**src/rtl/rvee_pcgen_pkg.sv**
```systemverilog
// Shared definitions for the RVee PC generator and downstream PC arithmetic.
// Build option: RVEE_PCGEN_MISALIGN_TRAP_EN (see rvee_pcgen.sv).
package rvee_pcgen_pkg;

    localparam int unsigned INSN_BYTES = 4;

    typedef enum logic [1:0] {
        ST_RESET = 2'd0,
        ST_RUN   = 2'd1,
        ST_HOLD  = 2'd2,
        ST_FAULT = 2'd3
    } pcgen_state_t;

    function automatic logic is_insn_aligned(input logic [1:0] pc_lsb);
        return pc_lsb == 2'b00;
    endfunction

endpackage

```
**src/rtl/rvee_pcgen_if.sv**
```systemverilog
// PC-issue handshake between the PC generator (master) and the fetch unit (slave).
interface rvee_pcgen_if #(
    parameter int unsigned XLEN = 32
);
    logic            valid;
    logic [XLEN-1:0] pc;
    logic            jmp_out;
    logic            jmp;
    logic            jmp_ff;
    logic            ready;
    logic            ready_ff;

    modport pcgen_port (
        output valid, pc, jmp_out, jmp, jmp_ff,
        input  ready, ready_ff
    );

    modport fetch_port (
        input  valid, pc, jmp_out, jmp, jmp_ff,
        output ready, ready_ff
    );
endinterface

```
**src/rtl/rvee_pcgen.sv**
```systemverilog
// RVee program-counter generator: issues fetch PCs, absorbs redirects, honours stalls.
// Define RVEE_PCGEN_MISALIGN_TRAP_EN to trap misaligned redirect targets instead of masking them.
module rvee_pcgen
    import rvee_pcgen_pkg::*;
#(
    parameter int unsigned       XLEN     = 32,
    parameter logic [XLEN-1:0]   RESET_PC = '0
) (
    input  logic                 clk,
    input  logic                 rst,
    rvee_pcgen_if.pcgen_port     pcgen_if,
    input  logic                 redirect_valid,
    input  logic [XLEN-1:0]      redirect_pc,
    input  logic                 stall,
    output logic                 misalign_valid,
    output logic [XLEN-1:0]      misalign_pc
);

    pcgen_state_t    r_state;
    pcgen_state_t    w_state_nxt;
    logic [XLEN-1:0] r_pc_ff;
    logic            r_jmp;
    logic            r_jmp_ff;

    logic            w_live;
    logic            w_redir_ok;
    logic            w_redir_bad;
    logic [XLEN-1:0] w_target;
    logic [XLEN-1:0] w_pc;
    logic [XLEN-1:0] w_pc_inc;
    logic            w_valid;
    logic            w_accept;

    // Redirects are ignored while the state register is still in RESET.
    assign w_live = (r_state != ST_RESET);

`ifdef RVEE_PCGEN_MISALIGN_TRAP_EN
    logic            r_mis_valid;
    logic [XLEN-1:0] r_mis_pc;
    logic            w_unused;

    assign w_target    = redirect_pc;
    assign w_redir_ok  = redirect_valid && w_live &&  is_insn_aligned(redirect_pc[1:0]);
    assign w_redir_bad = redirect_valid && w_live && !is_insn_aligned(redirect_pc[1:0]);
    assign w_unused    = pcgen_if.ready_ff;

    always_ff @(posedge clk) begin
        if (rst) begin
            r_mis_valid <= 1'b0;
            r_mis_pc    <= '0;
        end else begin
            r_mis_valid <= w_redir_bad;
            if (w_redir_bad) begin
                r_mis_pc <= redirect_pc;
            end
        end
    end

    assign misalign_valid = r_mis_valid;
    assign misalign_pc    = r_mis_pc;
`else
    logic w_unused;

    assign w_target       = {redirect_pc[XLEN-1:2], 2'b00};
    assign w_redir_ok     = redirect_valid && w_live;
    assign w_redir_bad    = 1'b0;
    assign w_unused       = ^{redirect_pc[1:0], pcgen_if.ready_ff};
    assign misalign_valid = 1'b0;
    assign misalign_pc    = '0;
`endif

    // ready never feeds valid, so the handshake is free of combinational loops.
    assign w_valid  = (r_state == ST_RUN) && !stall && !w_redir_bad;
    assign w_pc     = w_redir_ok ? w_target : r_pc_ff;
    assign w_pc_inc = w_pc + XLEN'(INSN_BYTES);
    assign w_accept = w_valid && pcgen_if.ready;

    always_comb begin
        // NOTE: default assigned first so every path drives the next state and no latch is inferred.
        w_state_nxt = r_state;
        case (r_state)
            ST_RESET: w_state_nxt = ST_RUN;
            ST_RUN: begin
                if (w_redir_bad)  w_state_nxt = ST_FAULT;
                else if (stall)   w_state_nxt = ST_HOLD;
            end
            ST_HOLD: begin
                if (w_redir_bad)  w_state_nxt = ST_FAULT;
                else if (!stall)  w_state_nxt = ST_RUN;
            end
            ST_FAULT: begin
                if (w_redir_ok)   w_state_nxt = stall ? ST_HOLD : ST_RUN;
            end
            default:              w_state_nxt = ST_RESET;
        endcase
    end

    // NOTE: sequential state uses non-blocking assignments so every register samples pre-edge values.
    always_ff @(posedge clk) begin
        if (rst) begin
            r_state  <= ST_RESET;
            r_pc_ff  <= RESET_PC;
            r_jmp    <= 1'b0;
            r_jmp_ff <= 1'b0;
        end else begin
            r_state  <= w_state_nxt;
            r_jmp_ff <= r_jmp;
            if (w_accept) begin
                r_pc_ff <= w_pc_inc;
                r_jmp   <= 1'b0;
            end else if (w_redir_ok) begin
                r_pc_ff <= w_target;
                r_jmp   <= 1'b1;
            end
        end
    end

    assign pcgen_if.valid   = w_valid;
    assign pcgen_if.pc      = w_pc;
    assign pcgen_if.jmp_out = w_redir_ok;
    assign pcgen_if.jmp     = r_jmp;
    assign pcgen_if.jmp_ff  = r_jmp_ff;

endmodule

```
**src/flat_wrapper.sv**
```systemverilog
// flat-port wrapper written by rule: the top's interface ports become plain ports
module rvee_pcgen_flat import rvee_pcgen_pkg::*;
#(
    parameter int unsigned       XLEN     = 32,
    parameter logic [XLEN-1:0]   RESET_PC = '0
)
  (clk, rst, redirect_valid, redirect_pc, stall, misalign_valid, misalign_pc, pcgen_if_valid, pcgen_if_pc, pcgen_if_jmp_out, pcgen_if_jmp, pcgen_if_jmp_ff, pcgen_if_ready, pcgen_if_ready_ff);
  rvee_pcgen_if #(.XLEN(XLEN)) pcgen_if_i ();
  input  logic clk;
  input  logic rst;
  input  logic redirect_valid;
  input  logic [XLEN-1:0] redirect_pc;
  input  logic stall;
  output logic misalign_valid;
  output logic [XLEN-1:0] misalign_pc;
  output wire logic [$bits(pcgen_if_i.valid)-1:0] pcgen_if_valid;
  output wire logic [$bits(pcgen_if_i.pc)-1:0] pcgen_if_pc;
  output wire logic [$bits(pcgen_if_i.jmp_out)-1:0] pcgen_if_jmp_out;
  output wire logic [$bits(pcgen_if_i.jmp)-1:0] pcgen_if_jmp;
  output wire logic [$bits(pcgen_if_i.jmp_ff)-1:0] pcgen_if_jmp_ff;
  input wire logic [$bits(pcgen_if_i.ready)-1:0] pcgen_if_ready;
  input wire logic [$bits(pcgen_if_i.ready_ff)-1:0] pcgen_if_ready_ff;
  assign pcgen_if_valid = pcgen_if_i.valid;
  assign pcgen_if_pc = pcgen_if_i.pc;
  assign pcgen_if_jmp_out = pcgen_if_i.jmp_out;
  assign pcgen_if_jmp = pcgen_if_i.jmp;
  assign pcgen_if_jmp_ff = pcgen_if_i.jmp_ff;
  assign pcgen_if_i.ready = pcgen_if_ready;
  assign pcgen_if_i.ready_ff = pcgen_if_ready_ff;
  rvee_pcgen #(.XLEN(XLEN), .RESET_PC(RESET_PC)) u_core (.clk(clk), .rst(rst), .pcgen_if(pcgen_if_i), .redirect_valid(redirect_valid), .redirect_pc(redirect_pc), .stall(stall), .misalign_valid(misalign_valid), .misalign_pc(misalign_pc));
endmodule
```
**config.mk**
```make
export PLATFORM = ihp-sg13g2
export DESIGN_NAME = rvee_pcgen_flat
export DESIGN_NICKNAME = d
export VERILOG_FILES = /design/src/rtl/rvee_pcgen_pkg.sv /design/src/rtl/rvee_pcgen_if.sv /design/src/rtl/rvee_pcgen.sv /design/src/flat_wrapper.sv
export SDC_FILE = /design/constraint.sdc
export NUM_CORES = 1
export LEC_CHECK = 0
export BUFFER_PORTS_ARGS = -buffer_cell sg13g2_buf_4
export CORE_ASPECT_RATIO = 1.4
export CORE_MARGIN = 20
export CORE_UTILIZATION = 55
export CTS_CLUSTER_DIAMETER = 80
export DETAILED_ROUTE_END_ITERATION = 7
export PLACE_DENSITY = 0.87
export SLEW_MARGIN = 25
export SYNTH_ARGS = -nofsm -noshare
export SYNTH_HDL_FRONTEND = slang
export SYNTH_SLANG_ARGS = --single-unit
```
**constraint.sdc**
```tcl
create_clock -name clk -period 3.1 [get_ports clk]
set_input_delay 0.155 -clock clk [delete_from_list [all_inputs] [get_ports clk]]
set_output_delay 0.155 -clock clk [all_outputs]
set_load 0.02 [all_outputs]
```
**ihp-sg13g2_excerpts/config.mk**
```make
# From ihp-sg13g2/config.mk (excerpt)
# A value set with ?= is a default, which the design's own settings replace.
export DONT_USE_CELLS += \
sg13g2_lgcp_1 \
sg13g2_sighold \
sg13g2_slgcp_1 \
sg13g2_dfrbp_2
export MIN_ROUTING_LAYER    ?= Metal2
export MAX_ROUTING_LAYER    ?= Metal5
```
**ihp-sg13g2_excerpts/tech.lef**
```lef
# From ihp-sg13g2/lef/sg13g2_tech.lef (excerpt)
LAYER Metal1
  TYPE ROUTING ;
  DIRECTION HORIZONTAL ;
  PITCH 0.42 ;
  WIDTH 0.16 ;
END Metal1
LAYER Metal2
  TYPE ROUTING ;
  DIRECTION VERTICAL ;
  PITCH 0.48 ;
  WIDTH 0.20 ;
END Metal2
LAYER Metal3
  TYPE ROUTING ;
  DIRECTION HORIZONTAL ;
  PITCH 0.42 ;
  WIDTH 0.20 ;
END Metal3
LAYER Metal4
  TYPE ROUTING ;
  DIRECTION VERTICAL ;
  PITCH 0.48 ;
  WIDTH 0.20 ;
END Metal4
LAYER Metal5
  TYPE ROUTING ;
  DIRECTION HORIZONTAL ;
  PITCH 0.42 ;
  WIDTH 0.20 ;
END Metal5
# From ihp-sg13g2/lef/sg13g2_stdcell.lef (excerpt)
SITE CoreSite
  CLASS CORE ;
  SIZE 0.48 BY 3.78 ;
END CoreSite
```
**ihp-sg13g2_excerpts/setRC.tcl**
```tcl
# From ihp-sg13g2/setRC.tcl (excerpt)
# kohm/um and pF/um, for estimates until the routed wires are extracted.
set_layer_rc -layer Metal2 -resistance 2.53519E-03 -capacitance 1.69121E-04
set_layer_rc -layer Metal3 -resistance 1.54329E-03 -capacitance 1.82832E-04
set_layer_rc -layer Metal4 -resistance 6.31424E-04 -capacitance 1.66454E-04
set_layer_rc -layer Metal5 -resistance 6.84051E-04 -capacitance 8.57431E-05
set_wire_rc -signal -resistance 2.07259E-03 -capacitance 1.73072E-04
set_wire_rc -clock -resistance 2.48603E-03 -capacitance 1.44812E-04
```
**ihp-sg13g2_excerpts/cells.lib**
```liberty
/* An excerpt, not the whole library; the values are those that the flow read. Cells: for some kinds
   of gate, the type with the most instances after synthesis (run 1). Some cells of the worst setup
   path after layout (run 1) are included. Delay tables are given for some arcs of that path. Where
   several tables fit an arc's edges, the slowest sets its delay; tables that set no delay on this
   path are left out. The other tables are samples, cut to their first index points. Everything else
   is left out. */
/* ihp-sg13g2/lib/sg13g2_stdcell_typ_1p20V_25C.lib */
library (sg13g2_stdcell_typ_1p20V_25C) {
  delay_model : table_lookup;
  capacitive_load_unit (1,pf);
  leakage_power_unit : "1pW";
  time_unit : "1ns";
  voltage_unit : "1V";
  nom_temperature : 25;
  nom_voltage : 1.2;
  operating_conditions (sg13g2_stdcell_typ_1p20V_25C) {
    process : 1;
    temperature : 25;
    voltage : 1.2;
  }
  power_lut_template (POWER_7x7ds1) {
    variable_1 : input_transition_time;
    variable_2 : total_output_net_capacitance;
  }
  lu_table_template (TIMING_DELAY_7x7ds1) {
    variable_1 : input_net_transition;
    variable_2 : total_output_net_capacitance;
  }
  power_lut_template (passive_POWER_7x1ds1) {
    variable_1 : input_transition_time;
  }
  cell (sg13g2_buf_1) {
    area : 7.2576;
    cell_leakage_power : 110.317;
    pin (X) {
      direction : "output";
      function : "A";
      max_capacitance : 0.3;
      timing () {
        related_pin : "A";
        timing_sense : positive_unate;
        timing_type : combinational;
        cell_rise (TIMING_DELAY_7x7ds1) {
          index_1 ("0.0186, 0.0966, 0.174, 0.3294, 0.6408, 1.263, 2.5074");
          index_2 ("0.001, 0.0234, 0.039, 0.0648, 0.108, 0.18, 0.3");
          values ( \
            "0.0497009, 0.115315, 0.158891, 0.230819, 0.350969, 0.551218, 0.884669", \
            "0.0829743, 0.149228, 0.192875, 0.26469, 0.385024, 0.585176, 0.91895", \
            "0.103788, 0.170779, 0.214343, 0.286279, 0.406452, 0.606907, 0.940268", \
            "0.132908, 0.202704, 0.246186, 0.317797, 0.437829, 0.63809, 0.971759", \
            "0.172056, 0.249008, 0.292117, 0.363637, 0.483223, 0.683356, 1.01661", \
            "0.224761, 0.315172, 0.358203, 0.429152, 0.5489, 0.747993, 1.08054", \
            "0.295565, 0.406667, 0.45348, 0.525325, 0.64542, 0.845755, 1.1786" \
          );
        }
      }
    }
    pin (A) {
      direction : "input";
      capacitance : 0.00226339;
    }
  }
  cell (sg13g2_dfrbpq_1) {
    area : 48.9888;
    cell_leakage_power : 510.516;
    pin (Q) {
      direction : "output";
      function : "IQ";
      max_capacitance : 0.3;
      timing () {
        related_pin : "CLK";
        timing_sense : non_unate;
        timing_type : rising_edge;
        cell_fall (TIMING_DELAY_7x7ds1) {
          index_1 ("0.0186, 0.0966, 0.174, 0.3294, 0.6408, 1.263, 2.5074");
          index_2 ("0.001, 0.0234, 0.039, 0.0648, 0.108, 0.18, 0.3");
          values ( \
            "0.154285, 0.209118, 0.243731, 0.300859, 0.396453, 0.555453, 0.820278", \
            "0.191894, 0.246853, 0.281603, 0.338701, 0.434144, 0.593605, 0.857955", \
            "0.217177, 0.272107, 0.306819, 0.363899, 0.459339, 0.618299, 0.883161", \
            "0.253708, 0.308658, 0.343414, 0.400468, 0.495945, 0.654813, 0.919667", \
            "0.304544, 0.359502, 0.394272, 0.451322, 0.546755, 0.705678, 0.97054", \
            "0.373717, 0.428682, 0.463415, 0.520528, 0.615938, 0.774976, 1.03977", \
            "0.460282, 0.51517, 0.549932, 0.607023, 0.702482, 0.861511, 1.12629" \
          );
        }
      }
    }
    pin (CLK) {
      direction : "input";
      capacitance : 0.00276968;
      internal_power () {
        rise_power (passive_POWER_7x1ds1) {
          index_1 ("0.0186, 0.0966");
          values ( \
            "0.0110468, 0.0106605" \
          );
        }
      }
    }
    pin (D) {
      direction : "input";
      capacitance : 0.00141962;
    }
    pin (RESET_B) {
      direction : "input";
      capacitance : 0.00508666;
    }
    ff (IQ,IQN) {
      clear : "RESET_B'";
      clocked_on : "CLK";
      next_state : "D";
    }
  }
  cell (sg13g2_mux2_1) {
    area : 18.144;
    cell_leakage_power : 246.339;
    pin (X) {
      direction : "output";
      function : "(!S*A0)+(S*A1)";
      max_capacitance : 0.3;
      timing () {
        related_pin : "S";
        timing_sense : negative_unate;
        timing_type : combinational;
        when : "(A0 * !A1)";
        cell_fall (TIMING_DELAY_7x7ds1) {
          index_1 ("0.0186, 0.0966, 0.174, 0.3294, 0.6408, 1.263, 2.5074");
          index_2 ("0.001, 0.0234, 0.039, 0.0648, 0.108, 0.18, 0.3");
          values ( \
            "0.138607, 0.204684, 0.240811, 0.299048, 0.395457, 0.555442, 0.821987", \
            "0.171992, 0.237997, 0.274246, 0.332492, 0.428918, 0.58914, 0.855724", \
            "0.193266, 0.259153, 0.295551, 0.353757, 0.450214, 0.610351, 0.876965", \
            "0.223782, 0.289763, 0.326061, 0.384371, 0.480781, 0.640974, 0.90745", \
            "0.268417, 0.334422, 0.370815, 0.429111, 0.525507, 0.685743, 0.952196", \
            "0.330238, 0.396961, 0.433315, 0.491585, 0.588106, 0.748273, 1.01484", \
            "0.412935, 0.481315, 0.517845, 0.576458, 0.672935, 0.833431, 1.0999" \
          );
        }
      }
      internal_power () {
        related_pin : "S";
        rise_power (POWER_7x7ds1) {
          index_1 ("0.0186, 0.0966");
          index_2 ("0.001, 0.0234");
          values ( \
            "0.00907677, 0.00945737", \
            "0.00898543, 0.00934673" \
          );
        }
      }
    }
    pin (A0) {
      direction : "input";
      capacitance : 0.00278055;
    }
    pin (A1) {
      direction : "input";
      capacitance : 0.00288461;
    }
    pin (S) {
      direction : "input";
      capacitance : 0.00505031;
    }
  }
  cell (sg13g2_nand2_1) {
    area : 7.2576;
    cell_leakage_power : 81.2456;
    pin (Y) {
      direction : "output";
      function : "!(A*B)";
      max_capacitance : 0.3;
    }
    pin (A) {
      direction : "input";
      capacitance : 0.00288593;
    }
    pin (B) {
      direction : "input";
      capacitance : 0.00297812;
    }
  }
  cell (sg13g2_nor2_1) {
    area : 7.2576;
    cell_leakage_power : 82.9235;
    pin (Y) {
      direction : "output";
      function : "!(A+B)";
      max_capacitance : 0.3;
    }
    pin (A) {
      direction : "input";
      capacitance : 0.00304068;
    }
    pin (B) {
      direction : "input";
      capacitance : 0.00291906;
    }
  }
}
```
# Yosys cells after proc, flatten, opt, wreduce, memory -nomap -nowiden
# Index checks and enable logic that the tools add are counted.
# classes
n_addsub,1
eq_ne,6
muxes,7
n_reduce_logical,8
# op_table
operator,n
$mux W32,2
$add A32 B3 Y32 const B,1
$mux W2,4
$pmux W2 S4,1
$ne A2 B2 Y1 const B,3
$eq A2 B2 Y1 const B,2
$logic_and A1 B1 Y1,3
$reduce_and A3 Y1,1
$eq A2 B1 Y1 const B,1
$logic_not A2 Y1,1
$reduce_bool A2 Y1,1
$reduce_or A2 Y1,1
$logic_not A1 Y1,1
# word_totals
register_bits,36
output_inout_bits,69
word_cells,26

# Depth between registers and ports, before layout
# Gate-level depths: netlist (run 1).
# logic_depth
ltp_word,5
depth_mapped,9

# Worst setup path before layout (run 1)
# OpenSTA, ideal clock, no wires.
# synth_timing
path_kind,reg-to-reg
start,register u_core.r_state[0]
end,register u_core.r_pc_ff[9]
arrival_ns,1.281
required_ns,2.969
path_slack_ns,1.688
stages_incl_launch_ff,9
period_less_slack_ns,1.412
path_cell_list,dfrbpq_1 o21ai_1 buf_2 buf_2 buf_1 buf_2 mux2_1 and3_1 nor3_1
# synth_via
elab_chain_len,5
word_cells_on_any_way,8
classes_between,1 x add/sub; 1 x eq/ne; 2 x mux; 4 x reduce/logical
# synth_rtl
element,line,rtl
from (decl),rvee_pcgen.sv:19,pcgen_state_t r_state;
from (signal assigned),rvee_pcgen.sv:106,r_state <= w_state_nxt;
$reduce_bool A2 Y1 *,rvee_pcgen.sv:35,assign w_live = (r_state != ST_RESET);
$logic_and A1 B1 Y1 *,rvee_pcgen.sv:65,assign w_redir_ok = redirect_valid && w_live;
$mux W32 *,--,
via pcgen_if_pc[9],flat_wrapper.sv:17,output wire logic [$bits(pcgen_if_i.pc)-1:0] pcgen_if_pc;
$add A32 B3 Y32,rvee_pcgen.sv:75,assign w_pc_inc = w_pc + XLEN'(INSN_BYTES);
$mux W32 *,rvee_pcgen.sv:108,if (w_accept) begin
to (signal assigned),rvee_pcgen.sv:109,r_pc_ff <= w_pc_inc;
to (signal assigned),rvee_pcgen.sv:112,r_pc_ff <= w_target;
to (decl),rvee_pcgen.sv:21,logic [XLEN-1:0] r_pc_ff;
# The timed path passes the listed nets; every way through them passes the cells marked *.
# A chain may end at the register's enable or synchronous reset.

# Worst setup path after layout (run 1)
# layout_timing
start,register u_core.r_state[0]
end,output pcgen_if_pc[27]
# layout_via
elab_chain_len,3
# layout_rtl
element,line
$reduce_bool A2 Y1,rvee_pcgen.sv:35
$logic_and A1 B1 Y1,rvee_pcgen.sv:65
$mux W32,--
to (decl),flat_wrapper.sv:17
# No other way between the ends.

# Use of the excerpt's cells after synthesis (run 1)
# synth_cells_by_type
cell,n,area_um2
buf_1,45,326.6
dfrbpq_1,36,1763.6
mux2_1,35,635.0
nor2_1,27,196.0
nand2_1,17,123.4
other types (24),148,1524.1
all cells,308,4568.6

# Worst setup path after layout (run 1), arc by arc
# With extracted wires. A load is pins plus wire; the timer also models wire resistance, so a delay can differ from the table's value at that load.
# layout_path_start
path_kind,reg-to-output
launch_clock_arrival_ns,0.2230
# layout_path_arcs
cell,arc,edges,input_wire_delay_ns,input_transition_ns,fanout,output_load_pF,arc_delay_ns,t_out_ns
dfrbpq_1,CLK->Q,rise->fall,0.0000,0.0406,8,0.0294,0.2330,0.4560
o21ai_1,A2->Y,fall->rise,0.0004,0.0958,5,0.0194,0.2225,0.6789
buf_1,A->X,rise->rise,0.0002,0.2216,8,0.0308,0.2009,0.8800
buf_1,A->X,rise->rise,0.0005,0.1320,8,0.0398,0.2042,1.0847
buf_1,A->X,rise->rise,0.0003,0.1674,8,0.0497,0.2418,1.3268
buf_1,A->X,rise->rise,0.0006,0.2073,6,0.0315,0.2001,1.5275
mux2_1,S->X,rise->fall,0.0002,0.1348,3,0.0143,0.2215,1.7492
buf_4,A->X,fall->fall,0.0002,0.0674,1,0.0229,0.1010,1.8503
# layout_path_end
arrival_ns,1.8508
required_ns,2.9450
path_slack_ns,1.0942

==> flow_results.org, run 1 <==
** Run status
- Run status :: finished clean

** Detailed routing
- Number of routed nets with antenna violations :: 0
- Wires add up to 10260 microns.
- Using the TritonRoute via totals, the vias-per-cell ratio works out to 5.466.
- DR iter-0 viols :: 83
- Metal4 wire length :: ~410 microns
- Number of detailed-route iterations in the first pass :: 4
- WL Metal2 :: between 5000 and 6000 microns
- After detailed routing, the average wire length per cell comes to between 20 and 25 microns.
- Residual DRC :: 0
- Total via count after detailed routing :: between 2000 and 2500
- Metal3 wire len :: between 3000 and 4000 microns

** Clock tree
- CTS H-Tree Depth :: 3
- TritonCTS clock tree :: done
- CTS clock-pin slew for the worst setup and hold paths :: roughly 40 ps
- Buffers added to address setup during post-CTS repair amount to 0.
- Number of CTS-inserted buffers :: 9
- Cts-stage hold buffer count :: 0
- The root buffer cell chosen for the clock tree is sg13g2_buf_4.
- Max Root-Sink Buffers :: 2
- CTS saw 36 sinks.
- In this run, post-CTS repair resized a total of 0 instances.
- Clock latency on the worst-skew pair :: 220 ps

** STA
- Setup repair after global routing missed its margin :: no
- Setup violations remaining at the end of the flow were counted as 0.
- For this run, the top clock speed supported by timing is roughly 0.50 GHz.
- Total count of max-transition violations in the final report :: 0
- Across the routed clock network, the largest skew measured is ~4.5 ps.
- The clock period could shrink to about 2000 ps.
- Adding up every negative setup slack in the final design gives 0 ps.
- The worst path uses roughly 65% of the clock period.
- The number of failing hold endpoints at the final stage came to 0.
- Crit path setup slack, layout :: around 1100 ps
- Measured against its own limit, the worst slew margin works out to 82.89%.
- For the pin with the worst max-slew slack, the measured transition is 428.9 ps.
- Max-fanout violation count :: 0
- On the final layout, the worst hold slack is 134.6 ps.

** Worst setup path
- The worst setup path is of the flop to output pin kind.
- End of the worst register-to-register path :: u_core.r_pc_ff[27]$_SDFF_PP0_
- The worst setup path is launched from a flop.
- Req. time, crit path :: a little under 3000 ps
- The cell that appears most often on the critical path is sg13g2_buf_1.
- Counting cells, the worst reg-to-reg path comes to 9.
- The cell family contributing the most delay on the critical path is buffers and inverters.
- Worst path buffer plus inverter count :: 5
- In this run the register-to-register setup slack is between 1000 and 1500 ps.
- The slowest stage of the critical path belongs to the cell sg13g2_buf_1.
- The worst setup path is captured at an output pin.
- Sequence of cells on the critical path :: o21ai_1, buf_1, buf_1, buf_1, buf_1, mux2_1, buf_4
- The largest single stage delay on the critical path is approximately 240 ps.
- Launching point of the worst reg2reg path :: u_core.r_state[0]$_SDFFE_PP0P_
- Data arrival time of the critical path :: approximately 1900 ps
- Max FO, Critical Path :: 8

** Die
- Core area :: approximately 8000 sq um
- between 100 and 150 I/O pins were placed.
- The initial utilization of the core area, before any placement, comes to slightly below 60%.
- Tap cell count :: 0
- Number of cell rows :: 27
- Die area :: 17300 sq um
- The die is between 100 and 150 microns wide.
- Measured along the y axis, the die boundary spans ~150 microns.

** Yosys
- Average footprint of a synthesized cell :: roughly 15 sq um
- Of the synthesized area, sequential elements account for between 30% and 40%.
- The synthesized netlist contains 29 unique library cells.
- Synthesis produced a netlist whose cell count is 308.
- The top cell type by area accounts for about two fifths of the synthesized area.
- For this run, the leading register cell type out of synthesis is sg13g2_dfrbpq_1.
- Post-synth top area cell :: sg13g2_dfrbpq_1
- Yosys warnings :: 1
- Total of flip-flops plus latches after synthesis :: 36
- Post-synth design cell area :: around 4600 sq um
- Leading post-synthesis cells by cell area :: sg13g2_dfrbpq_1 39%, sg13g2_mux2_1 14%, sg13g2_buf_1 7.1%

** Placed design
- Timing analysis after detailed placement gives a worst setup slack of 1133 ps.
- Post-detailed-placement cell area :: 5824 sq um
- HPWL after DPL :: around 8600 microns
- Input and output buffers added on the ports amount to 70.
- Placed Instances :: around 410
- The congestion estimate from routability-driven global placement came to 0.5499.

** Finish
- In the final layout, the share of cells above drive strength 1 is 18.82%.
- Growth of design area from synthesis to finish :: 30.82%
- Number of standard cells in the layout, taps in and fillers out :: roughly 430
- Leaving out fill and tap cells, the most frequent cell in the layout is sg13g2_buf_4.
- Number of nets in the layout :: around 460
- Antenna diode count :: 0
- Most used cells in the layout excluding fill and tap cells :: 79 x sg13g2_buf_4, 36 x sg13g2_dfrbpq_1, 36 x sg13g2_tiehi
- Once layout is complete, the utilization of the core stands at 76.25%.
- With fillers left out, the area of the finished cells amounts to approximately 6000 sq um.

** Job
- Number of violations of the max-capacitance limit :: 0

** Hold path
- Worst hold-check path type :: primary input to flop
- Instance count along the most critical hold path :: 3
- The path with the worst hold slack has its endpoint at u_core.r_state[1]$_SDFFE_PP0P_.
- Min-delay src :: stall

** Global route
- The total overflow left after global routing is 0.
- The number of global-route vias before repair came to between 2000 and 2500.
- Entering global routing, the biggest net connects 9 pins.
- Antenna violations before repair :: 0
- The first global-routing pass estimated 15880 microns of wire.
- In the global route stage, overall resource usage came out at under 10%.

** Power
- VDD sags by at most 0.002329 V.
- Static power due to leakage :: 150.3 nW
- Power per unit of standard cell area :: 185.5 nW/um^2
- The design draws around 1.1 mW.
==> report_power, final <==
group / total [mW] / internal (mW) / switching [mW]
sequential: 0.669 / 0.659 / 0.0104
clock: 0.221 / 0.110 / 0.111
combinational: 0.218 / 0.102 / 0.117
total: 1.11 / 0.871 / 0.238
==> per-layer routing <==
metal   vias to the layer above  part of all wire, %  GRT usage [%]
Metal1                     1234                    -              -
Metal2                     1012                   57          23.28
Metal3                       77                   39          11.60
Metal4                        0                  4.0         0.4152
Metal5                        -                    0              0
==> logic make-up after synthesis <==
kind of cell           Yosys count  synth area share [%]
flip-flops                      36                 38.60
buffers and inverters           61                 9.373
XOR/XNOR                         9                 2.859
AND/OR/NAND/NOR                126                 25.73
multiplexers                    35                 13.90
AO/OA/AOI/OAI                   39                 9.213
other                            2                0.3177
==> layout make-up <==
| class | instances | area, sq um |
|---|---|---|
| clock buffer | 9 | 130.6 |
| clock inverter | 4 | 21.77 |
| fill | 373 | 1862 |
| inverter | 12 | 65.32 |
| multi-input combinational | 209 | 2362 |
| sequential | 36 | 1764 |
| tie | 69 | 500.8 |
| timing repair buffer | 86 | 1132 |
==> cell usage after synthesis, drive strengths merged (9+ instances only) <==
| library cell | instances |
|---|---|
| inv | 12 |
| o21ai | 9 |
| nor3 | 11 |
| nand2 | 17 |
| nor2 | 27 |
| a21oi | 17 |
| nor2b | 12 |
| and2 | 10 |
| mux2 | 35 |
| buf | 49 |
| a221oi | 9 |
| dfrbpq | 36 |
| nand3 | 14 |
| and3 | 10 |
==> worst register-to-register path, delay by kind of cell, from the launching register on <==
family	cells	stage delay, ps
compound gates	1	220
buf+inv	4	840
flops	1	230
mux	2	360
simple gates	2	220
==> flip-flops by register name, indices dropped and copies added, names as in the netlist <==
name / count
u_core.pcgen_if.jmp: 1
u_core.r_pc_ff: 32
u_core.r_state: 2
u_core.pcgen_if.jmp_ff: 1
==> worst max-delay path by stage <==
stage / end / slack (ps) / depth (start not counted) / from
6_report: pcgen_if_pc[27] / 1090 / 7 / u_core.r_state[0]$_SDFFE_PP0P_
2_1_floorplan: u_core.r_pc_ff[9]$_SDFF_PP0_ / 1690 / 8 / u_core.r_state[0]$_SDFFE_PP0P_
3_3_place_gp: u_core.r_pc_ff[27]$_SDFF_PP0_ / 1200 / 9 / u_core.r_state[0]$_SDFFE_PP0P_
5_1_grt: u_core.r_pc_ff[27]$_SDFF_PP0_ / 920 / 9 / u_core.r_state[0]$_SDFFE_PP0P_
3_5_place_dp: u_core.r_pc_ff[27]$_SDFF_PP0_ / 1130 / 9 / u_core.r_state[0]$_SDFFE_PP0P_
4_1_cts: pcgen_if_pc[27] / 1080 / 7 / u_core.r_state[0]$_SDFFE_PP0P_
Note: power is estimated with default switching activity, not from simulation.
==> run 2, diff against run 1 <==
Settings changed: CORE_UTILIZATION 55 to 46, PLACE_DENSITY 0.87 to 0.78.
Clock period 3.1 ns to 1.8 ns, I/O delays scaled along.
==> run 2 against run 1 <==
Compared with the run above:
- sequential cell count is the same
- die area rose by 13%
- power rose by 74%
==> flow_results.org, run 2 (synthesis results as in run 1) <==
** Worst setup path
- The worst register-to-register path ends at u_core.r_pc_ff[31]$_SDFF_PP0_.
- In this run the worst path has a maximum fanout of 8.
- For the worst setup path, the data arrival time is roughly 1800 ps.
- The worst setup path is launched from a flop.
- By startpoint and endpoint, the worst setup path is classified as flop to flop.
- Worst setup EP type :: flop
- R2r worst-path depth :: 8
- Launching point of the worst reg2reg path :: u_core.r_state[0]$_SDFFE_PP0P_
- Req. time, crit path :: 1910 ps
- R2R Setup Slk :: 160 ps

** STA
- Between clock sinks in the finished design, the worst skew comes to between 4 and 5 ps.
- FMAX :: roughly 0.61 GHz
- Slew at the pin closest to its max-slew limit :: 381.8 ps
- Tightest slew margin relative to the limit :: 84.77%
- Setup violators final :: 0
- Total count of max-transition violations in the final report :: 0
- Max-fanout violation count :: 0
- Setup repair after global routing left no endpoint under its margin.
- Dividing the final minimum period by the clock period gives 91.28%.
- The worst path in the final design needs a cycle of between 1500 and 2000 ps, including I/O delays and setup.
- For the final routed database, the setup TNS stands at 0 ps.
- The number of failing hold endpoints at the final stage came to 0.

** Finish
- Post-route cell area :: 6035 sq um
- The layout has about 520 filler cells.
- Fraction of layout instances using a drive strength above 1 :: 19.26%
- Area used by multi-input combinational logic :: 2362 sq um
- Most common cell after layout, fill and taps aside :: sg13g2_buf_4
- Leaving out fill and tap cells, the most frequent cells in the layout are 79 x sg13g2_buf_4, 36 x sg13g2_dfrbpq_1, 36 x sg13g2_tiehi.
- u_core.r_pc_ff holds more flip-flops than any other register.
- In the final layout, flip-flops and latches occupy about 1800 sq um.
- Relative to the synthesized area, the layout overhead comes to 32.09%.
- After the last flow step, the layout net total stands at between 400 and 500.
- Antenna diode count :: 0
- Number of flip-flops under the largest register name :: 32
- The largest registers in the layout are u_core.r_pc_ff x32, u_core.r_state x2.

** Detailed routing
- After detailed routing, the number of vias per cell comes to between 5 and 6.
- Dividing the detail-routed wire length by the instance count gives 24.22 microns.
- Metal3 wire len :: 3995 microns
- Residual DRC :: 0
- After detailed routing, the total wire length is 10440 microns.
- The count of nets left with antenna violations once routing finished came out at 0.
- The first detailed-routing pass took 4 iterations.
- After detailed routing, the wire length on Metal2 is 6186 microns.
- Detailed routing inserted a total of roughly 2300 vias.
- Summed over all nets, wire length on Metal4 after detailed routing comes to 257 microns.
- DR iter-0 viols :: about 100

** Die
- In this run the vertical extent of the chip is around 160 microns.
- Number of cell rows :: 30
- Measured along the x axis, the die boundary spans between 100 and 150 microns.
- Total I/O pin count :: 107
- Core area :: ~9500 sq um
- Die area :: 19620 sq um
- The initial utilization of the core area, before any placement, comes to 47.96%.
- The flow inserted 0 tap cells.

** Clock tree
- Max Root-Sink Buffers :: 2
- TritonCTS built the clock tree.
- CTS sink count :: 36
- Number of CTS-inserted buffers :: 9
- Clock latency on the worst-skew pair :: around 230 ps
- CTS clock-pin slew for the worst setup and hold paths :: 40 ps
- Cell at the root of the clock tree :: sg13g2_buf_4
- The H-tree generated during clock tree synthesis spans 3 levels.
- Post-CTS Setup Bufs :: 0

** Hold path
- In this run the worst hold path is classified as primary input to flop.
- The worst hold path begins at stall.
- Hold path endpoint :: u_core.r_state[1]$_SDFFE_PP0P_
- Instance count along the most critical hold path :: 3

** Global route
- Global routing used 7.467% of the available tracks.
- The first global-routing pass estimated roughly 16000 microns of wire.
- Entering global routing, the biggest net connects 9 pins.
- GR Overflow Total :: 0
- The initial antenna violation count is 0.
- Number of global-route vias before repair :: roughly 2300

** Placed design
- At the end of routability-driven placement, the weighted congestion stood at approximately 0.55.
- Port-buffer cells :: 70
- HPWL after DPL :: roughly 8800 microns
- Once placement finished, the instance area stood at about 5900 sq um.

** Job
- Max-cap violations in this run came to 0.

** Power
- Power per unit of standard cell area :: 319.4 nW/um^2
- Largest vdd supply drop :: about 0.0029 V
- Static power due to leakage :: roughly 250 nW

** Run status
- Run status :: finished clean
==> run 2: changes by cell type in the layout (fill, tap and decap cells not counted) <==
cell	change
sg13g2_buf_1	+2
sg13g2_dlygate4sd3_1	+1
sg13g2_buf_2	+3
==> run 2: power breakdown <==
part	internal (mW)	switching, mW	total, mW
Clock	0.190	0.204	0.394
Combinational	0.178	0.203	0.381
Sequential	1.13	0.0181	1.15
Total	1.50	0.425	1.93
==> run 2: per-layer routing <==
layer   up-vias  GRT usage [%]  share of wire (%)
Metal1     1248              -                  -
Metal2      985          21.58                 59
Metal3       37          10.00                 38
Metal4        0              0                2.5
Metal5        -              0                  0
==> run 2: timing repair <==
action                                 CTS  global route
hold buffers                             1             0
endpoints found under the hold margin    1             0
resized for setup                        0             0
==> run 2: layout make-up <==
cell class	count	area share (%)
Clock buffer	9	2.165
Clock inverter	4	0.3608
Inverter	12	1.082
Multi-Input combinational cell	209	39.15
Sequential cell	36	29.22
Tie cell	69	8.298
Timing Repair Buffer	92	19.72
==> run 2: how the worst max path moves through the flow <==
stage                              startpoint                             to  slack, ps
2_1_floorplan  u_core.r_state[0]$_SDFFE_PP0P_   u_core.r_pc_ff[9]$_SDFF_PP0_        390
6_report       u_core.r_state[0]$_SDFFE_PP0P_  u_core.r_pc_ff[31]$_SDFF_PP0_        160
5_1_grt        u_core.r_state[0]$_SDFFE_PP0P_  u_core.r_pc_ff[20]$_SDFF_PP0_        0.7
3_5_place_dp   u_core.r_state[0]$_SDFFE_PP0P_  u_core.r_pc_ff[31]$_SDFF_PP0_        180
3_3_place_gp   u_core.r_state[0]$_SDFFE_PP0P_  u_core.r_pc_ff[27]$_SDFF_PP0_        250
4_1_cts        u_core.r_state[0]$_SDFFE_PP0P_  u_core.r_pc_ff[31]$_SDFF_PP0_        170
==> run 2: per-stage QoR <==
step | power (mW) | util [%] | hold WS, ps | std cells | worst slack (ps)
after global placement | 1.534 | 61.58 | 235.8 | 417 | 250.8
final | 1.928 | 63.35 | 60.19 | 431 | 157.0
after global routing | 2.002 | 63.35 | 52.41 | 431 | 0.6943
after detailed placement | 1.541 | 61.58 | 237.2 | 417 | 183.2
after CTS | 1.933 | 63.35 | 50.86 | 431 | 168.0
after floorplan | 1.391 | - | 204.5 | 375 | 388.3
==> run 2: critical path, cell delays in order, from the launching register on <==
cell and delay, ps:
sg13g2_dfrbpq_1 250, sg13g2_o21ai_1 130, sg13g2_buf_1 140, sg13g2_buf_2 140, sg13g2_buf_1 160, sg13g2_nor2_1 120
sg13g2_a22oi_1 120, sg13g2_nor4_1 240, sg13g2_mux2_1 210
